==> src/rtl/fp_mul_pipe.sv <==
// rtl/fp_mul_pipe.sv - 3-stage stallable floating-point multiplier with precision mask
module fp_mul_pipe #(
    parameter int EXP_W = 8,
    parameter int MAN_W = 23,
    parameter int BIAS  = 2**(EXP_W-1)-1
) (
    input  logic                   clk,
    input  logic                   rst,
    input  logic                   in_valid,
    output logic                   in_ready,
    input  logic [EXP_W+MAN_W:0]   A,
    input  logic [EXP_W+MAN_W:0]   B,
    input  logic [MAN_W-2:0]       Conf_Bit_Mask,
    output logic                   out_valid,
    input  logic                   out_ready,
    output logic [EXP_W+MAN_W:0]   R,
    output logic                   out_ovf,
    output logic                   out_unf
);
    localparam int W  = 1 + EXP_W + MAN_W;
    localparam int MW = MAN_W + 1;
    localparam int PW = 2 * MAN_W + 2;
    localparam int EW = EXP_W + 2;

    localparam logic signed [EW-1:0]  BIAS_E  = EW'(BIAS);
    localparam logic signed [EW-1:0]  E_MAX   = EW'((2**EXP_W) - 1);
    localparam logic signed [EW-1:0]  ONE_E   = EW'(1);
    localparam logic [EXP_W-1:0]      EXP_SAT = EXP_W'((2**EXP_W) - 2);

    logic                  advance;

    logic                  s1_valid_q, s1_sign_q, s1_zero_q;
    logic signed [EW-1:0]  s1_esum_q;
    logic [MW-1:0]         s1_ma_q, s1_mb_q;

    logic                  s2_valid_q, s2_sign_q, s2_zero_q;
    logic signed [EW-1:0]  s2_esum_q;
    logic [PW-1:0]         s2_prod_q;

    logic                  out_valid_q, ovf_q, unf_q;
    logic [W-1:0]          r_q;

    logic                  s1_sign_d, s1_zero_d;
    logic signed [EW-1:0]  s1_esum_d;
    logic [MW-1:0]         s1_ma_d, s1_mb_d;
    logic [PW-1:0]         s2_prod_d;

    logic                  norm;
    logic [MAN_W-1:0]      frac_n;
    logic signed [EW-1:0]  e_n;
    logic [W-1:0]          r_d;
    logic                  ovf_d, unf_d;

    // The whole pipeline moves together; bubbles are never squeezed out.
    assign advance  = ~out_valid_q | out_ready;
    assign in_ready = advance;

    assign s1_sign_d = A[W-1] ^ B[W-1];
    assign s1_zero_d = (A[W-2:MAN_W] == '0) | (B[W-2:MAN_W] == '0);
    assign s1_esum_d = $signed({2'b00, A[W-2:MAN_W]}) + $signed({2'b00, B[W-2:MAN_W]}) - BIAS_E;
    assign s1_ma_d   = {1'b1, A[MAN_W-1], A[MAN_W-2:0] & Conf_Bit_Mask};
    assign s1_mb_d   = {1'b1, B[MAN_W-1], B[MAN_W-2:0] & Conf_Bit_Mask};

    assign s2_prod_d = PW'(s1_ma_q) * PW'(s1_mb_q);

    assign norm   = s2_prod_q[PW-1];
    assign frac_n = norm ? s2_prod_q[PW-2:MAN_W+1] : s2_prod_q[PW-3:MAN_W];
    assign e_n    = norm ? s2_esum_q + ONE_E : s2_esum_q;

    always_comb begin
        r_d   = {s2_sign_q, e_n[EXP_W-1:0], frac_n};
        ovf_d = 1'b0;
        unf_d = 1'b0;
        if (s2_zero_q) begin
            r_d = {s2_sign_q, {(W-1){1'b0}}};
        end else if (e_n >= E_MAX) begin
            r_d   = {s2_sign_q, EXP_SAT, {MAN_W{1'b1}}};
            ovf_d = 1'b1;
        end else if (e_n[EW-1] || e_n == '0) begin
            r_d   = {s2_sign_q, EXP_W'(1), {MAN_W{1'b0}}};
            unf_d = 1'b1;
        end
    end

    always_ff @(posedge clk or posedge rst) begin
        if (rst) begin
            s1_valid_q  <= 1'b0;
            s1_sign_q   <= 1'b0;
            s1_zero_q   <= 1'b0;
            s1_esum_q   <= '0;
            s1_ma_q     <= '0;
            s1_mb_q     <= '0;
            s2_valid_q  <= 1'b0;
            s2_sign_q   <= 1'b0;
            s2_zero_q   <= 1'b0;
            s2_esum_q   <= '0;
            s2_prod_q   <= '0;
            out_valid_q <= 1'b0;
            r_q         <= '0;
            ovf_q       <= 1'b0;
            unf_q       <= 1'b0;
        end else if (advance) begin
            s1_valid_q  <= in_valid;
            s1_sign_q   <= s1_sign_d;
            s1_zero_q   <= s1_zero_d;
            s1_esum_q   <= s1_esum_d;
            s1_ma_q     <= s1_ma_d;
            s1_mb_q     <= s1_mb_d;
            s2_valid_q  <= s1_valid_q;
            s2_sign_q   <= s1_sign_q;
            s2_zero_q   <= s1_zero_q;
            s2_esum_q   <= s1_esum_q;
            s2_prod_q   <= s2_prod_d;
            // Bubbles leave R and flags cleared so nothing stale looks like a result.
            out_valid_q <= s2_valid_q;
            r_q         <= s2_valid_q ? r_d : '0;
            ovf_q       <= s2_valid_q & ovf_d;
            unf_q       <= s2_valid_q & unf_d;
        end
    end

    assign out_valid = out_valid_q;
    assign R         = r_q;
    assign out_ovf   = ovf_q;
    assign out_unf   = unf_q;
endmodule

==> config.mk <==
export PLATFORM = asap7
export DESIGN_NAME = fp_mul_pipe
export DESIGN_NICKNAME = d
export VERILOG_FILES = /design/src/rtl/fp_mul_pipe.sv
export SDC_FILE = /design/constraint.sdc
export NUM_CORES = 2
export LEC_CHECK = 0
export ABC_AREA = 1
export BUFFER_PORTS_ARGS = -buffer_cell BUFx2_ASAP7_75t_R
export CORE_MARGIN = 1.2
export CORE_UTILIZATION = 60
export CORNER = BC
export CTS_CLUSTER_DIAMETER = 8
export CTS_CLUSTER_SIZE = 28
export DETAILED_ROUTE_END_ITERATION = 10
export HOLD_SLACK_MARGIN = 3.0
export PLACE_DENSITY = 0.81
export SYNTH_ARGS = -nofsm -noshare
export SYNTH_HDL_FRONTEND = slang
export SYNTH_SLANG_ARGS = --single-unit
==> constraint.sdc <==
# times in ps, capacitances in fF
create_clock -name clk -period 980 [get_ports clk]
set_input_delay 245 -clock clk [delete_from_list [all_inputs] [get_ports clk]]
set_output_delay 245 -clock clk [all_outputs]
set_load 2 [all_outputs]
==> impl_metrics.tcl <==
set metrics [dict create \
    start_util 0.607 \
    drt_iter0_drc 643 \
    final_nets 4022 \
    chipHeight_um 26.9 \
    relSlewSlack 0.267 \
    rows 90 \
    dieArea_um2 725 \
    reg2reg_to "s2_prod_q[38]$_DFFE_PP0P_" \
    postCtsHoldBufs 0 \
    routed_via_density 6.79 \
    crit_path_max_fanout 22 \
    hp-class "reg -> reg" \
    n_antenna_cell 0 \
    clk_pin_slew_ps 11 \
    finalClockSkew_ps 12.5 \
    cts_buffers 17 \
    avgSynthCellArea_um2 0.108 \
    grt_max_degree 141 \
    drv_slew 0 \
    status "finished clean" \
    netlist_area_um2 361 \
    grt_pass1_vias 24200 \
    hold_depth 1 \
    dieWidth_um 26.9 \
    htree_levels 4 \
    place.gp.congestion 0.616 \
    routed_wl_um 7440 \
    grt_overflow 0 \
    ys_seq_area_frac 0.140 \
    n_fill_cell 3053 \
    place_hpwl_um 6120 \
    port_buffers 125 \
    reg2regPathDepth 25 \
    tightest_slew_ps 234 \
    first_pass_iters 4 \
    clkSinkCount 133 \
    cts_setup_buffers 0 \
    core_um2 594 \
    rrSetupSlack_ps 227 \
    ant_nets 0 \
    route.detailed.drc 0 \
    cts-resized-gates 0 \
    drive_gt1_frac 0.169 \
    syn_to_final_growth_pct 4.87 \
    setup_viol 0 \
    clockBufferDepth 2 \
    crit_path_end_kind "register" \
    cp.required_ps 1025 \
    hold_end "out_valid$_DFFE_PP0P_" \
    synth_cell_types 37 \
    r2r_start "s1_mb_q[14]$_DFFE_PP0P_" \
    start_kind "register" \
    worstPathArrival_ps 797 \
    cts_tree "built" \
    clock-root-buffer "BUFx8" \
    vias 24800 \
    ys_ff_latch 133 \
    clkLatencyLatePin_ps 69 \
    min_from "s2_valid_q$_DFFE_PP0P_" \
    rsz0062_at_grt "no" \
    synth_cells 3331 \
    finalSetupTns_ps 0 \
    crit_type "reg -> reg" \
    track_usage 0.130 \
    max_freq_ghz 1.33 \
    num_io_pins 126 \
    min_period_ps 753 \
    wire_per_inst_um 2.04 \
    maxCapViolCount 0 \
    grt_pass1_wl_um 12200 \
    period_share 0.768 \
    hold_viol 0 \
    yosys_warnings 1 \
]
==> flip-flops by register name (all words and copies together) (netlist names), 10 cells and up <==
| register | count |
|---|---|
| R | 32 |
| s1_mb_q | 23 |
| s2_prod_q | 25 |
| s1_ma_q | 24 |
| s1_esum_q | 10 |
| s2_esum_q | 10 |
==> Yosys cell counts, drive strengths merged <==
| cell | n | area [um^2] |
|---|---|---|
| NAND2 | 128 | 11.3 |
| INV | 1001 | 43.8 |
| NAND3 | 4 | 0.642 |
| DFFASRHQN | 133 | 50.4 |
| TIEHI | 1 | 0.0437 |
| AND3 | 86 | 7.52 |
| XNOR2 | 25 | 4.05 |
| OAI21 | 33 | 3.85 |
| FA | 473 | 96.5 |
| AOI22 | 4 | 0.583 |
| NOR2 | 637 | 55.7 |
| AOI21 | 46 | 5.37 |
| OA21 | 14 | 1.43 |
| OR3 | 1 | 0.0875 |
| AND5 | 3 | 0.350 |
| AND2 | 150 | 13.2 |
| AO22 | 3 | 0.394 |
| XOR2 | 174 | 27.9 |
| OR2 | 9 | 0.846 |
| AND4 | 2 | 0.204 |
| AO21 | 147 | 12.9 |
| OR5 | 2 | 0.233 |
| AO221 | 32 | 4.67 |
| OR4 | 5 | 0.510 |
| AO32 | 10 | 1.17 |
| BUF | 170 | 12.5 |
| OAI22 | 1 | 0.146 |
| MAJ | 10 | 1.31 |
| OA211 | 27 | 3.15 |
==> through the flow <==
stage               worst slack [ps]  utilization  cells  cell area [um^2]  hold slack (ps)
floorplan                        330            -   3463               367             39.5
global placement                 256        0.623   3620               371             40.8
detailed placement               243        0.623   3620               371             41.1
CTS                              241        0.636   3652               378             37.3
global route                     202        0.636   3652               378             39.4
finish                           227        0.636   3652               378             38.1
==> worst max-delay path, stage by stage (launching register included) <==
cell and delay [ps]:
DFFASRHQNx1 117, INVx1 48, NAND2x1 28, FAx1 55, FAx1 40, INVx1 18
FAx1 35, INVx1 15, FAx1 31, INVx1 14, FAx1 35, INVx1 16
FAx1 32, INVx1 15, FAx1 50, XOR2x2 35, AND2x2 17, AO21x1 16
AND2x2 17, OAI21x1 7, INVx1 9, OAI21x1 12, AOI21x1 14, NOR2x1 10
XNOR2x2 21, AO21x1 12
==> cell type report <==
cell class                 instances  area [um^2]  area share
tie                              133         5.82      0.0154
inverter                        1001         43.8       0.116
sequential                       133         50.4       0.133
multi-input combinational       2026          254       0.672
clock inverter                    15         2.46     0.00651
clock buffer                      17         5.31      0.0140
timing repair buffer             147         11.2      0.0295
tap                              180         5.25      0.0139
==> cells in the final DEF (no fill, tap or decap), types with 3 or more instances in the layout <==
cell type and count:
BUFx2 125, OAI21x1 33, INVx5 8, XNOR2x1 3, OR2x2 7, FAx1 473
AND5x1 3, NOR2x1 636, AOI22x1 4, XOR2x1 3, AO221x1 32, NAND2x1 127
XOR2x2 171, AOI21x1 46, OR4x1 5, NAND3x1 4, AO21x1 146, MAJx2 10
BUFx16f 16, XNOR2x2 22, CKINVDCx6p67 4, TIEHIx1 133, BUFx3 20, INVx1 998
AO22x1 3, AND3x1 86, DFFASRHQNx1 133, AO32x1 10, OA21x2 14, AND2x2 149
OA211x2 27
==> routing by layer <==
| metal | wire length (um) | up-vias | track usage |
|---|---|---|---|
| M6 | 7 | 2 | 0 |
| M1 | - | 8581 | - |
| M5 | 208 | 8 | 0.0258 |
| M4 | 1290 | 173 | 0.0469 |
| M7 | 0 | - | 0 |
| M3 | 3660 | 2164 | 0.259 |
| M2 | 2280 | 13900 | 0.306 |
==> worst max path at each step <==
stage | startpoint | slack [ps] | depth (start not counted) | end
after CTS | s1_mb_q[14]$_DFFE_PP0P_ | 241 | 25 | s2_prod_q[38]$_DFFE_PP0P_
after detailed placement | s1_mb_q[14]$_DFFE_PP0P_ | 243 | 25 | s2_prod_q[38]$_DFFE_PP0P_
after global routing | s1_mb_q[14]$_DFFE_PP0P_ | 202 | 25 | s2_prod_q[38]$_DFFE_PP0P_
after floorplan | s1_mb_q[4]$_DFFE_PP0P_ | 330 | 27 | s2_prod_q[38]$_DFFE_PP0P_
after global placement | s1_mb_q[14]$_DFFE_PP0P_ | 256 | 25 | s2_prod_q[38]$_DFFE_PP0P_
final | s1_mb_q[14]$_DFFE_PP0P_ | 227 | 25 | s2_prod_q[38]$_DFFE_PP0P_
==> logic make-up after synthesis <==
logic type	synth area share
other cells	0.000121
simple gates	0.251
buf+inv	0.156
fa+ha+maj	0.271
compound gates	0.0932
flops	0.140
xor+xnor	0.0887
Power is left out: the tool's default activity adds up to more than one toggle a clock period on the data nets, which glitch-free logic cannot reach.
